<file path="src/rtl/cernbe_vme_regbank_pkg.sv">
// Shared types for the VME register bank: submap FSM states, timeout fill data, address decode.
// Combinational helpers only; no latency, no flow control.
// Backpressure: not applicable.
package cernbe_vme_regbank_pkg;

    typedef enum logic [1:0] {
        IDLE  = 2'd0,
        SM_RD = 2'd1,
        SM_WR = 2'd2
    } sm_state_t;

    localparam logic [15:0] C_TIMEOUT_DATA = 16'hDEAD;

    typedef struct packed {
        logic [15:0] reg_idx;
        logic [1:0]  word_idx;
    } addr_dec_t;

    // Word address -> (register, word); word 0 is the most significant word.
    function automatic addr_dec_t decode_addr(input logic [15:0] wa, input int reg_words);
        addr_dec_t d;
        d.reg_idx  = 16'(int'(wa) / reg_words);
        d.word_idx = 2'(int'(wa) % reg_words);
        return d;
    endfunction

endpackage

</file>
<file path="src/rtl/cernbe_vme_atomic_reg.sv">
// One multi-word register with write shadow (atomic commit) and coherent read latch.
// Write lands one cycle after wr_vld; rd_dat is combinational from the current word select.
// Backpressure: none, every request is taken the cycle it is presented.
module cernbe_vme_atomic_reg #(
    parameter int REG_WORDS = 2,
    parameter bit ATOMIC    = 1'b1
) (
    input  logic                      Clk,
    input  logic                      Rst,
    input  logic                      wr_vld,
    input  logic [1:0]                wr_word,
    input  logic [15:0]               wr_dat,
    input  logic                      rd_vld,
    input  logic [1:0]                rd_word,
    output logic [15:0]               rd_dat,
    output logic [REG_WORDS*16-1:0]   value,
    output logic                      wr_pulse
);

    // Single-word registers have nothing to stage, so they always behave directly.
    localparam bit         STAGED = ATOMIC && (REG_WORDS > 1);
    localparam logic [1:0] LAST   = 2'(REG_WORDS - 1);

    logic [15:0] word_q   [REG_WORDS];
    logic [15:0] shadow_q [REG_WORDS];
    logic [15:0] latch_q  [REG_WORDS];

    always_ff @(posedge Clk) begin
        if (Rst) begin
            for (int i = 0; i < REG_WORDS; i++) begin
                word_q[i]   <= '0;
                shadow_q[i] <= '0;
                latch_q[i]  <= '0;
            end
            wr_pulse <= 1'b0;
        end else begin
            wr_pulse <= wr_vld && (!STAGED || wr_word == LAST);
            if (wr_vld) begin
                for (int i = 0; i < REG_WORDS; i++) begin
                    if (!STAGED) begin
                        if (wr_word == 2'(i)) word_q[i] <= wr_dat;
                    end else if (wr_word == LAST) begin
                        word_q[i] <= (i == REG_WORDS - 1) ? wr_dat : shadow_q[i];
                    end else if (wr_word == 2'(i)) begin
                        shadow_q[i] <= wr_dat;
                    end
                end
            end
            if (STAGED && rd_vld && rd_word == 2'd0) begin
                for (int i = 0; i < REG_WORDS; i++) latch_q[i] <= word_q[i];
            end
        end
    end

    always_comb begin
        rd_dat = '0;
        for (int i = 0; i < REG_WORDS; i++) begin
            if (rd_word == 2'(i)) rd_dat = (STAGED && i != 0) ? latch_q[i] : word_q[i];
        end
    end

    always_comb begin
        value = '0;
        for (int i = 0; i < REG_WORDS; i++) value[(REG_WORDS-1-i)*16 +: 16] = word_q[i];
    end

endmodule

</file>
<file path="src/rtl/cernbe_vme_regbank.sv">
// VME slave: N_REGS multi-word registers plus one forwarded submap window with timeout.
// Register read acked 1 cycle after strobe, write 2 cycles; submap waits for its Done or TIMEOUT.
// Backpressure: strobes arriving while busy are dropped and never acknowledged.
module cernbe_vme_regbank
    import cernbe_vme_regbank_pkg::*;
#(
    parameter int AW        = 3,
    parameter int N_REGS    = 2,
    parameter int REG_WORDS = 2,
    parameter int ATOMIC    = 1,
    parameter int TIMEOUT   = 255
) (
    input  logic                            Clk,
    input  logic                            Rst,
    input  logic [AW:1]                     VMEAddr,
    output logic [15:0]                     VMERdData,
    input  logic [15:0]                     VMEWrData,
    input  logic                            VMERdMem,
    input  logic                            VMEWrMem,
    output logic                            VMERdDone,
    output logic                            VMEWrDone,
    output logic [N_REGS*REG_WORDS*16-1:0]  regs_o,
    output logic [N_REGS-1:0]               regs_wr_o,
    output logic [AW-1:1]                   sm_VMEAddr_o,
    input  logic [15:0]                     sm_VMERdData_i,
    output logic [15:0]                     sm_VMEWrData_o,
    output logic                            sm_VMERdMem_o,
    output logic                            sm_VMEWrMem_o,
    input  logic                            sm_VMERdDone_i,
    input  logic                            sm_VMEWrDone_i,
    output logic                            sm_timeout_o,
    output logic [7:0]                      err_cnt_o
);

    sm_state_t   state, state_nxt;
    logic [15:0] tmo_cnt;
    logic        busy, acc_rd, acc_wr, sm_done, tmo_hit;
    logic [AW:1] d0_addr;
    logic [15:0] d0_wdata;
    logic        d0_wr;
    addr_dec_t   rd_dec, wr_dec;
    logic [15:0] reg_rd_dat [N_REGS];
    logic [15:0] reg_rd_sel;

    // A register write is still pending its ack while it sits in d0.
    assign busy   = (state != IDLE) || d0_wr;
    assign acc_wr = VMEWrMem && !busy;
    assign acc_rd = VMERdMem && !VMEWrMem && !busy;

    always_ff @(posedge Clk) begin
        if (Rst) begin
            d0_addr  <= '0;
            d0_wdata <= '0;
            d0_wr    <= 1'b0;
        end else begin
            d0_wr <= acc_wr;
            if (acc_wr || acc_rd) begin
                d0_addr  <= VMEAddr;
                d0_wdata <= VMEWrData;
            end
        end
    end

    assign rd_dec = decode_addr(16'(VMEAddr[AW-1:1]), REG_WORDS);
    assign wr_dec = decode_addr(16'(d0_addr[AW-1:1]), REG_WORDS);

    for (genvar k = 0; k < N_REGS; k++) begin : g_reg
        cernbe_vme_atomic_reg #(
            .REG_WORDS (REG_WORDS),
            .ATOMIC    (ATOMIC != 0)
        ) u_reg (
            .Clk      (Clk),
            .Rst      (Rst),
            .wr_vld   (d0_wr && !d0_addr[AW] && wr_dec.reg_idx == 16'(k)),
            .wr_word  (wr_dec.word_idx),
            .wr_dat   (d0_wdata),
            .rd_vld   (acc_rd && !VMEAddr[AW] && rd_dec.reg_idx == 16'(k)),
            .rd_word  (rd_dec.word_idx),
            .rd_dat   (reg_rd_dat[k]),
            .value    (regs_o[k*REG_WORDS*16 +: REG_WORDS*16]),
            .wr_pulse (regs_wr_o[k])
        );
    end

    // Unmapped register addresses match no index and read as zero.
    always_comb begin
        reg_rd_sel = '0;
        for (int k = 0; k < N_REGS; k++) begin
            if (rd_dec.reg_idx == 16'(k)) reg_rd_sel = reg_rd_dat[k];
        end
    end

    assign sm_done = (state == SM_RD && sm_VMERdDone_i) || (state == SM_WR && sm_VMEWrDone_i);
    assign tmo_hit = (state != IDLE) && !sm_done && (tmo_cnt == 16'(TIMEOUT - 1));

    always_ff @(posedge Clk) begin
        if (Rst) begin
            state   <= IDLE;
            tmo_cnt <= '0;
        end else begin
            state   <= state_nxt;
            tmo_cnt <= (state == IDLE) ? 16'd0 : tmo_cnt + 16'd1;
        end
    end

    always_comb begin
        state_nxt = state;
        case (state)
            IDLE: begin
                if (acc_wr && VMEAddr[AW])      state_nxt = SM_WR;
                else if (acc_rd && VMEAddr[AW]) state_nxt = SM_RD;
            end
            SM_RD, SM_WR: begin
                if (sm_done || tmo_hit) state_nxt = IDLE;
            end
            default: state_nxt = IDLE;
        endcase
    end

    always_comb begin
        sm_VMERdMem_o  = (state == SM_RD) && (tmo_cnt == 16'd0);
        sm_VMEWrMem_o  = (state == SM_WR) && (tmo_cnt == 16'd0);
        sm_VMEAddr_o   = d0_addr[AW-1:1];
        sm_VMEWrData_o = d0_wdata;
    end

    always_ff @(posedge Clk) begin
        if (Rst) begin
            VMERdData    <= '0;
            VMERdDone    <= 1'b0;
            VMEWrDone    <= 1'b0;
            sm_timeout_o <= 1'b0;
            err_cnt_o    <= '0;
        end else begin
            VMERdDone    <= 1'b0;
            VMEWrDone    <= 1'b0;
            sm_timeout_o <= tmo_hit;
            if (acc_rd && !VMEAddr[AW]) begin
                VMERdDone <= 1'b1;
                VMERdData <= reg_rd_sel;
            end
            if (d0_wr && !d0_addr[AW]) VMEWrDone <= 1'b1;
            if (state == SM_RD && (sm_done || tmo_hit)) begin
                VMERdDone <= 1'b1;
                VMERdData <= sm_done ? sm_VMERdData_i : C_TIMEOUT_DATA;
            end
            if (state == SM_WR && (sm_done || tmo_hit)) VMEWrDone <= 1'b1;
            if (tmo_hit && err_cnt_o != 8'hFF) err_cnt_o <= err_cnt_o + 8'd1;
        end
    end

endmodule

</file>
<file path="config.mk">
export PLATFORM = asap7
export DESIGN_NAME = cernbe_vme_regbank
export DESIGN_NICKNAME = d
export VERILOG_FILES = /design/src/rtl/cernbe_vme_regbank_pkg.sv /design/src/rtl/cernbe_vme_atomic_reg.sv /design/src/rtl/cernbe_vme_regbank.sv
export SDC_FILE = /design/constraint.sdc
export NUM_CORES = 1
export LEC_CHECK = 0
export BUFFER_PORTS_ARGS = -buffer_cell BUFx2_ASAP7_75t_R
export CORE_AREA = 1 1 16.6 16.8
export CORNER = TC
export CTS_CLUSTER_SIZE = 25
export DETAILED_ROUTE_END_ITERATION = 16
export DIE_AREA = 0 0 17.6 17.8
export PLACE_DENSITY = 0.82
export SKIP_CTS_REPAIR_TIMING = 1
export SYNTH_ARGS = -nofsm -noshare
export SYNTH_HDL_FRONTEND = slang
export SYNTH_SLANG_ARGS = --single-unit
</file>
<file path="constraint.sdc">
# times in ps, capacitances in fF
create_clock -name Clk -period 366 [get_ports Clk]
set_clock_uncertainty 20 [all_clocks]
set_input_delay 91.5 -clock Clk [delete_from_list [all_inputs] [get_ports Clk]]
set_output_delay 91.5 -clock Clk [all_outputs]
set_load 0.5 [all_outputs]
</file>
==> results of run 1 <==
worst max path at each step:
| stage | startpoint | to | cells past startpoint |
|---|---|---|---|
| global placement | Rst | g_reg[1].u_reg.latch_q[1][9] | 6 |
| global route | tmo_cnt[6] | sm_VMEWrMem_o | 5 |
| CTS | tmo_cnt[1] | sm_VMEWrMem_o | 5 |
| finish | tmo_cnt[6] | sm_VMEWrMem_o | 5 |
| floorplan | VMERdMem | g_reg[1].u_reg.latch_q[1][10] | 7 |
| detailed placement | Rst | g_reg[1].u_reg.latch_q[1][12] | 6 |
state kept, by name (all words and copies together), names as in the netlist, 3 cells and up:
signal and flops:
g.u_reg.word_q 64, g.u_reg.shadow_q 32, tmo_cnt 16, d0_addr 3
sm_VMEWrData_o 16, err_cnt_o 8, g.u_reg.latch_q 32, VMERdData 16
placed cells by master, fill, tap and decap left out, drive strengths merged, types with 5 or more instances in the layout:
master,synthesis,routed
BUF,88,212
DFFHQN,195,195
INV,130,136
OAI21,83,83
OR3,82,82
OAI22,64,64
NAND2,49,49
OA211,43,43
AND3,24,24
AO21,24,24
OA21,21,21
OR2,18,18
AO32,17,17
OR4,13,13
AND2,11,11
AND4,7,7
AND5,6,6
CKINVDC,0,6
XOR2,5,5
critical path: stages, from the launching register on:
cell and delay, ps:
DFFHQNx1 65, AND4x1 35, AND4x1 32, AND3x1 30
AND3x1 29, BUFx3 19
stage by stage:
step | setup TNS, ps | hold slack, ps | total power [mW] | cells | setup WS, ps
final | -80.38 | 7.257 | 1.367 | 1148 | -41.89
after global routing | -99.25 | 2.544 | 1.393 | 1148 | -51.15
after CTS | -115.5 | 6.019 | 1.367 | 1138 | -58.73
after detailed placement | 0 | 31.47 | 0.8113 | 1106 | 24.75
after global placement | 0 | 30.90 | 0.8104 | 1106 | 32.48
after floorplan | 0 | 30.25 | 0.7857 | 896 | 47.43
cells by family after synthesis:
family                 count (synthesis)  synth area share
AO/OA/AOI/OAI                        255            0.2535
AND/OR/NAND/NOR                      222            0.1674
buffers and inverters                218            0.1020
flip-flops                           195            0.4691
XOR/XNOR                               6          0.007939
routing by layer:
metal | part of all wire | track usage
M2 | 0.38 | 0.2447
M3 | 0.47 | 0.1867
M5 | 0.036 | 0.03092
M4 | 0.11 | 0.02871
M7 | 0 | 0
M6 | 0 | 0
power by group:
part / internal, mW / total (mW) / switching (mW) / leakage [nW]
logic: 0.0507 / 0.110 / 0.0592 / 80.9
registers: 0.650 / 0.678 / 0.0278 / 43.0
clock network: 0.302 / 0.578 / 0.277 / 9.42
total: 1.00 / 1.37 / 0.364 / 133
layout make-up:
| type | count | area [um2] |
|---|---|---|
| clock buffers | 20 | 4.680 |
| clock inverters | 12 | 2.785 |
| inverters | 130 | 5.701 |
| well taps | 116 | 3.383 |
| fillers | 1220 | 102.9 |
| repair buffers | 192 | 15.06 |
| flip-flops and latches | 195 | 56.89 |
| multi-input cells | 483 | 52.18 |
==> flow_metrics.tcl, run 1 <==
set metrics [dict create \
    status "finished, violations left" \
    violations "setup timing" \
    vias 8603 \
    fin_crit_sh 1.114 \
    insertion_delay_ps 88 \
    cts_tree "built" \
    design_area_um2 140.7 \
    hold_viol_final 0 \
    arrival_ps 296 \
    hold_depth 2 \
    min_from "VMEWrMem" \
    setup.worst_path.start_class "flop" \
    cts_max_level 4 \
    leakagePower_nw 133.3 \
    rows 58 \
    routabilityCongestion 0.5535 \
    cts_made_buffers 17 \
    first_pass_iters 4 \
    synthToLayoutAreaGrowth_pct 16.07 \
    cellPowerDensity_nw_per_um2 9713 \
    synth.ff_latch_count 195 \
    yosys_warnings 1 \
    synth.most_common_cell "DFFHQNx1" \
    drive_gt1_frac 0.3188 \
    ys_async_sr_fraction 0 \
    core_region_area_um2 243.5 \
    syn_area_um2 121.2 \
    cp-end-kind "output pin" \
    m4_length_um 284 \
    grt_util_all_layers 0.09954 \
    final-setup-viol-count 2 \
    synth_common_cells "DFFHQNx1 (195), INVx1 (130), OAI21x1 (83)" \
    syn_inst 896 \
    r2r_end "g_reg[0].u_reg.latch_q[1][14]" \
    ant_nets 0 \
    dieArea_um2 313.3 \
    cts_root_buf "BUFx4" \
    slew_headroom 0.5956 \
    timing.fmax_mhz 2452 \
    drv_slew 0 \
    rrSetupSlack_ps 32 \
    criticalPathCategory "flop to output pin" \
    grt_pass1_wl_mm 3.991 \
    ioPinCount 154 \
    dpl-instance-area_um2 132.1 \
    cp.required_ps 255 \
    rsz0062_at_grt "true" \
    yosys_most_used_dff "DFFHQNx1" \
    hold_end "d0_wr" \
    max_cap_violations 0 \
    ys_seq_area_frac 0.4691 \
    post-dp-hpwl_mm 1.918 \
    clock_sinks 195 \
    grt_remaining_overflow 0 \
    yosysTopAreaCell "DFFHQNx1" \
    rr_worst_depth 5 \
    hold_path.class "primary input to flop" \
    r2r_start "state[1]" \
    cts_buffer_depth 2 \
    synth_nets 937 \
    n_antenna_cell 0 \
    ys_top_cells_by_area "DFFHQNx1 (47%), OAI21x1 (8.0%), OAI22x1 (7.7%)" \
    final_util 0.5776 \
    worst_slack_ps -41.89 \
    synth_cell_type_count 28 \
    dieHeight_um 17.80 \
    grt_max_degree 39 \
    nets 1060 \
    wl_m2_um 998 \
    clkTransAtPathRegs_ps 20 \
    drc 0 \
    wl_m3_mm 1.230 \
    vdd_drop_max_uv 3912 \
    avgSynthCellArea_um2 0.1353 \
    grt_pass1_vias 7727 \
    port_buffers 153 \
    tightest_slew_ps 129.4 \
    crit_fanout 4 \
    drt-vias-per-instance 7.494 \
    die_w_um 17.60 \
    finalCriticalPeriod_ps 407.9 \
    detail_route.iter0.violations 187 \
    synth.top_cell.area_share 0.4691 \
    wire_per_inst_um 2.271 \
    initial_core_util 0.4977 \
    wl_mm 2.607 \
]
(Power assumes the default switching activity.)
==> run 2, diff against run 1 <==
- PLACE_DENSITY: 0.82 -> 0.83
==> run 2 against run 1 <==
Net effect:
- the run still ends with setup timing unresolved
- sequential share of layout area rose by 0.46 points
- worst setup slack improved by 5.6 ps
- final cell count is 0.44% lower
- worst hold slack gained 0.21 ps
- critical path type unchanged
- critical endpoint unchanged
- largest power group unchanged
- highest routed layer unchanged
==> flow_metrics.tcl, run 2 (synthesis gave the netlist of run 1 again) <==
set metrics [dict create \
    ant_nets 0 \
    seq_power_share 0.521 \
    fillCellCount 1158 \
    top_register "g.u_reg.word_q" \
    synthToLayoutAreaGrowth_pct 14.74 \
    tns_ps -70.84 \
    port_buffers 153 \
    cellPowerDensity_nw_per_um2 9353 \
    final_common_cell "DFFHQNx1" \
    arrival_ps 291 \
    cts_max_level 4 \
    max_cap_violations 0 \
    n_antenna_cell 0 \
    largest_reg_flops 64 \
    timing.fmax_mhz 2486 \
    hold_slack_ps 7.469 \
    grt_pass1_wl_mm 3.933 \
    hold_path.class "primary input to flop" \
    design_area_um2 139.1 \
    rr_worst_depth 5 \
    cp-end-kind "output pin" \
    grt_util_all_layers 0.09743 \
    cts_root_buf "BUFx4" \
    cp_cell_sequence "AND4x1 > AND4x1 > AND3x1 > AND3x1 > BUFx3" \
    slew_headroom 0.5503 \
    p_clk_frac 0.394 \
    finalPower_mw 1.301 \
    finalCriticalPeriod_ps 402.3 \
    worst_slack_ps -36.27 \
    final_util 0.5710 \
    final_cell_count_no_fill 1143 \
    setup.worst_path.start_class "flop" \
    pre_cts_slack_ps 25.35 \
    routabilityCongestion 0.5516 \
    cts_tree "built" \
    final_cell_mix "DFFHQNx1 (194), BUFx2 (152), INVx1 (129)" \
    crit_fanout 4 \
    crit_end "sm_VMEWrMem_o" \
    drv_slew 0 \
    dp_cells 1105 \
    fin_crit_sh 1.099 \
    detail_route.iter0.violations 214 \
    tightest_slew_ps 143.9 \
    grt_remaining_overflow 0 \
    grt_max_degree 62 \
    initial_core_util 0.4977 \
    post-dp-hpwl_mm 1.907 \
    hold_viol_final 0 \
    ioPinCount 154 \
    die_w_um 17.60 \
    core_region_area_um2 243.5 \
    rrSetupSlack_ps 30 \
    nets 1055 \
    first_pass_iters 4 \
    vias 8610 \
    clock_sinks 195 \
    cts_buffer_depth 2 \
    criticalPathCategory "flop to output pin" \
    rows 58 \
    switching_share 0.2705 \
    drc 0 \
    vdd_drop_max_uv 3480 \
    r2r_end "g_reg[1].u_reg.latch_q[1][13]" \
    cp.required_ps 255 \
    dieHeight_um 17.80 \
    internal-power_mw 0.9486 \
    reg_top3 "g.u_reg.word_q: 64 flops, g.u_reg.latch_q: 32 flops, g.u_reg.shadow_q: 32 flops" \
    slowest_stage "DFFHQNx2" \
    cts_made_buffers 17 \
    dieArea_um2 313.3 \
    drt-vias-per-instance 7.533 \
    grt_pass1_vias 7745 \
    r2r_start "state[0]" \
    dpl-instance-area_um2 131.9 \
    clkTransAtPathRegs_ps 19 \
    final-setup-viol-count 2 \
    leakagePower_nw 130.8 \
    rsz0062_at_grt "true" \
    critical_path.startpoint "tmo_cnt[1]" \
    wire_per_inst_um 2.226 \
    p_sw_mw 0.3518 \
    wl_mm 2.544 \
    drive_gt1_frac 0.3145 \
    insertion_delay_ps 88 \
    cpPeakStageDelay_ps 65 \
    violations "setup timing" \
    status "finished, violations left" \
    pwr-share-comb 0.085 \
]
[run 2: cell count changes in the layout (fill, tap and decap cells not counted), moves of 2 or more]
cell and change:
BUFx24 -2, BUFx3 -2, BUFx6f -4, CKINVDCx10 -2
INVx3 +2, INVx6 +2
[run 2: area by class of cell]
type                       instances  area (um2)  share of cell area
timing repair buffer             187       14.51              0.1043
inverter                         130       5.701             0.04099
tap                              116       3.383             0.02432
clock inverter                    13       2.537             0.01824
sequential                       195       56.88              0.4090
multi-input combinational        483       52.18              0.3752
clock buffer                      19       3.878             0.02789
[run 2: worst min-delay path by stage]
stage                                   start                      endpoint  slack, ps  depth (start not counted)
6_report                             VMEWrMem                         d0_wr          7                          2
5_1_grt                              VMEWrMem                         d0_wr          2                          2
4_1_cts                              VMEWrMem                         d0_wr          7                          2
3_5_place_dp   g_reg[0].u_reg.shadow_q[0][10]  g_reg[0].u_reg.word_q[0][10]         32                          1
3_3_place_gp    g_reg[1].u_reg.shadow_q[0][0]   g_reg[1].u_reg.word_q[0][0]         31                          1
2_1_floorplan   g_reg[0].u_reg.shadow_q[0][0]   g_reg[0].u_reg.word_q[0][0]         30                          1
[run 2: metal layers]
layer  GRT usage  wire length (um)
M2        0.2342               968
M3        0.1887              1216
M7             0                 0
M6             0                 0
M5       0.02517                81
M4       0.03023               277
[run 2: worst max-delay path, delay by kind of cell, from the launching register on]
| family | cells | cell delay, ps |
|---|---|---|
| buffers and inverters | 1 | 18 |
| and+or+nand+nor | 4 | 119 |
| DFF | 1 | 65 |
[run 2: power by group through the flow]
stage	clock network [mW]	logic (mW)	registers, mW
after detailed placement	0	0.108	0.702
after global placement	0	0.108	0.702
after global routing	0.533	0.115	0.678
final	0.513	0.110	0.678
after floorplan	0	0.104	0.682
after CTS	0.514	0.109	0.679
==> run 3, diff against run 2 <==
- REMOVE_ABC_BUFFERS: not set -> 1
==> run 3 against run 2 <==
Net effect:
- the flow still finishes with violations (setup timing)
- critical path type unchanged
- fmax rose by 0.87%
- sequential cell count did not move
- highest routed layer unchanged
- critical path depth did not move
==> flow_metrics.tcl, run 3 (synthesis gave the netlist of run 1 again) <==
set metrics [dict create \
    drv_slew 0 \
    m4_length_um 383 \
    ioPinCount 154 \
    leakagePower_nw 132.5 \
    clock_sinks 195 \
    cellPowerDensity_nw_per_um2 9379 \
    grt_pass1_vias 7969 \
    nets 1063 \
    final_common_cell "DFFHQNx1" \
    max_cap_violations 0 \
    drt-vias-per-instance 7.666 \
    hold_viol_final 0 \
    post-dp-hpwl_mm 1.920 \
    critical_path.startpoint "tmo_cnt[6]" \
    setup.worst_path.start_class "flop" \
    rows 58 \
    grt_max_degree 62 \
    arrival_ps 287 \
    worst_slack_ps -32.78 \
    cts_max_level 4 \
    design_area_um2 139.5 \
    wl_mm 2.779 \
    finalCriticalPeriod_ps 398.8 \
    core_region_area_um2 243.5 \
    clkTransAtPathRegs_ps 20 \
    grt_util_all_layers 0.1056 \
    cp_cell_sequence "AND4x1 > AND4x1 > AND3x1 > AND3x1 > BUFx3" \
    ant_nets 0 \
    crit_end "sm_VMERdMem_o" \
    first_pass_iters 4 \
    fin_crit_sh 1.090 \
    finalPower_mw 1.309 \
    cts_root_buf "BUFx4" \
    rsz0062_at_grt "true" \
    grt_pass1_wl_mm 4.197 \
    dpl-instance-area_um2 132.4 \
    initial_core_util 0.4977 \
    hold_slack_ps 7.661 \
    timing.fmax_mhz 2508 \
    cp-end-kind "output pin" \
    die_w_um 17.60 \
    rr_worst_depth 5 \
    largest_reg_flops 64 \
    slowest_stage "DFFHQNx1" \
    top_register "g.u_reg.word_q" \
    vias 8816 \
    dieHeight_um 17.80 \
    wire_per_inst_um 2.417 \
    r2r_end "VMERdData[10]" \
    wl_m3_mm 1.368 \
    drive_gt1_frac 0.3182 \
    pre_cts_slack_ps 33.91 \
    cpPeakStageDelay_ps 65 \
    criticalPathCategory "flop to output pin" \
    slew_headroom 0.4651 \
    reg_top3 "g.u_reg.word_q: 64 flops, g.u_reg.latch_q: 32 flops, g.u_reg.shadow_q: 32 flops" \
    dieArea_um2 313.3 \
    final_util 0.5729 \
    final-setup-viol-count 2 \
    grt_remaining_overflow 0 \
    drc 0 \
    cts_buffer_depth 2 \
    status "finished, violations left" \
    hold_path.class "primary input to flop" \
    cts_made_buffers 17 \
    tightest_slew_ps 171.2 \
    insertion_delay_ps 88 \
    crit_fanout 4 \
    violations "setup timing" \
    port_buffers 153 \
    detail_route.iter0.violations 167 \
    rrSetupSlack_ps 21 \
    routabilityCongestion 0.5653 \
    r2r_start "state[1]" \
    vdd_drop_max_uv 4180 \
    cts_tree "built" \
    final_cell_mix "DFFHQNx1 (194), BUFx2 (151), INVx1 (129)" \
    cp.required_ps 255 \
    synthToLayoutAreaGrowth_pct 15.12 \
    n_antenna_cell 0 \
    wl_m2_um 959 \
]
[run 3: changes by cell type in the layout (fill, tap and decap cells not counted), sizes merged]
cell     previous run  this run
CKINVDC             5         4
BUF               206       215
INV               138       137
[run 3: where the power goes]
part | switching, mW | internal, mW
clock | 0.256 | 0.263
sequential | 0.0257 | 0.651
combinational | 0.0624 | 0.0506
total | 0.344 | 0.964
[run 3: final cells by class]
type                       instances  area, um2
clock inverter                    11      2.085
inverter                         130      5.701
fill                            1143      104.0
timing repair buffer             195      15.27
multi-input combinational        483      52.01
tap                              116      3.383
sequential                       195      56.88
clock buffer                      20      4.214
[run 3: metal layers]
layer | vias to the layer above | share of wire | global-route usage
M7 | - | 0 | 0
M6 | 0 | 0 | 0
M5 | 0 | 0.024 | 0.02134
M4 | 100 | 0.14 | 0.03617
M3 | 684 | 0.49 | 0.2119
M2 | 4722 | 0.35 | 0.2471
M1 | 3310 | - | -
[run 3: stage by stage]
step	cells	setup TNS (ps)
3_5_place_dp	1110	0
2_1_floorplan	808	-316.2
3_3_place_gp	1110	0
6_report	1150	-64.92
4_1_cts	1141	-90.59
5_1_grt	1150	-85.61
[run 3: how the worst min path moves through the flow]
stage	startpoint	end	slack, ps	cells past startpoint
after floorplan	g_reg[0].u_reg.shadow_q[0][0]	g_reg[0].u_reg.word_q[0][0]	31	1
after global placement	g_reg[1].u_reg.shadow_q[0][12]	g_reg[1].u_reg.word_q[0][12]	31	1
after detailed placement	g_reg[0].u_reg.shadow_q[0][6]	g_reg[0].u_reg.word_q[0][6]	31	1
after CTS	VMEWrMem	d0_wr	6	2
after global routing	VMEWrMem	d0_wr	4	2
final	VMEWrMem	d0_wr	8	2
[run 3: worst max-delay path: cells and delay by family (launching register included)]
kind	cells	cell delay, ps
AND/OR/NAND/NOR	4	119
flip-flops	1	65
buffers and inverters	1	17
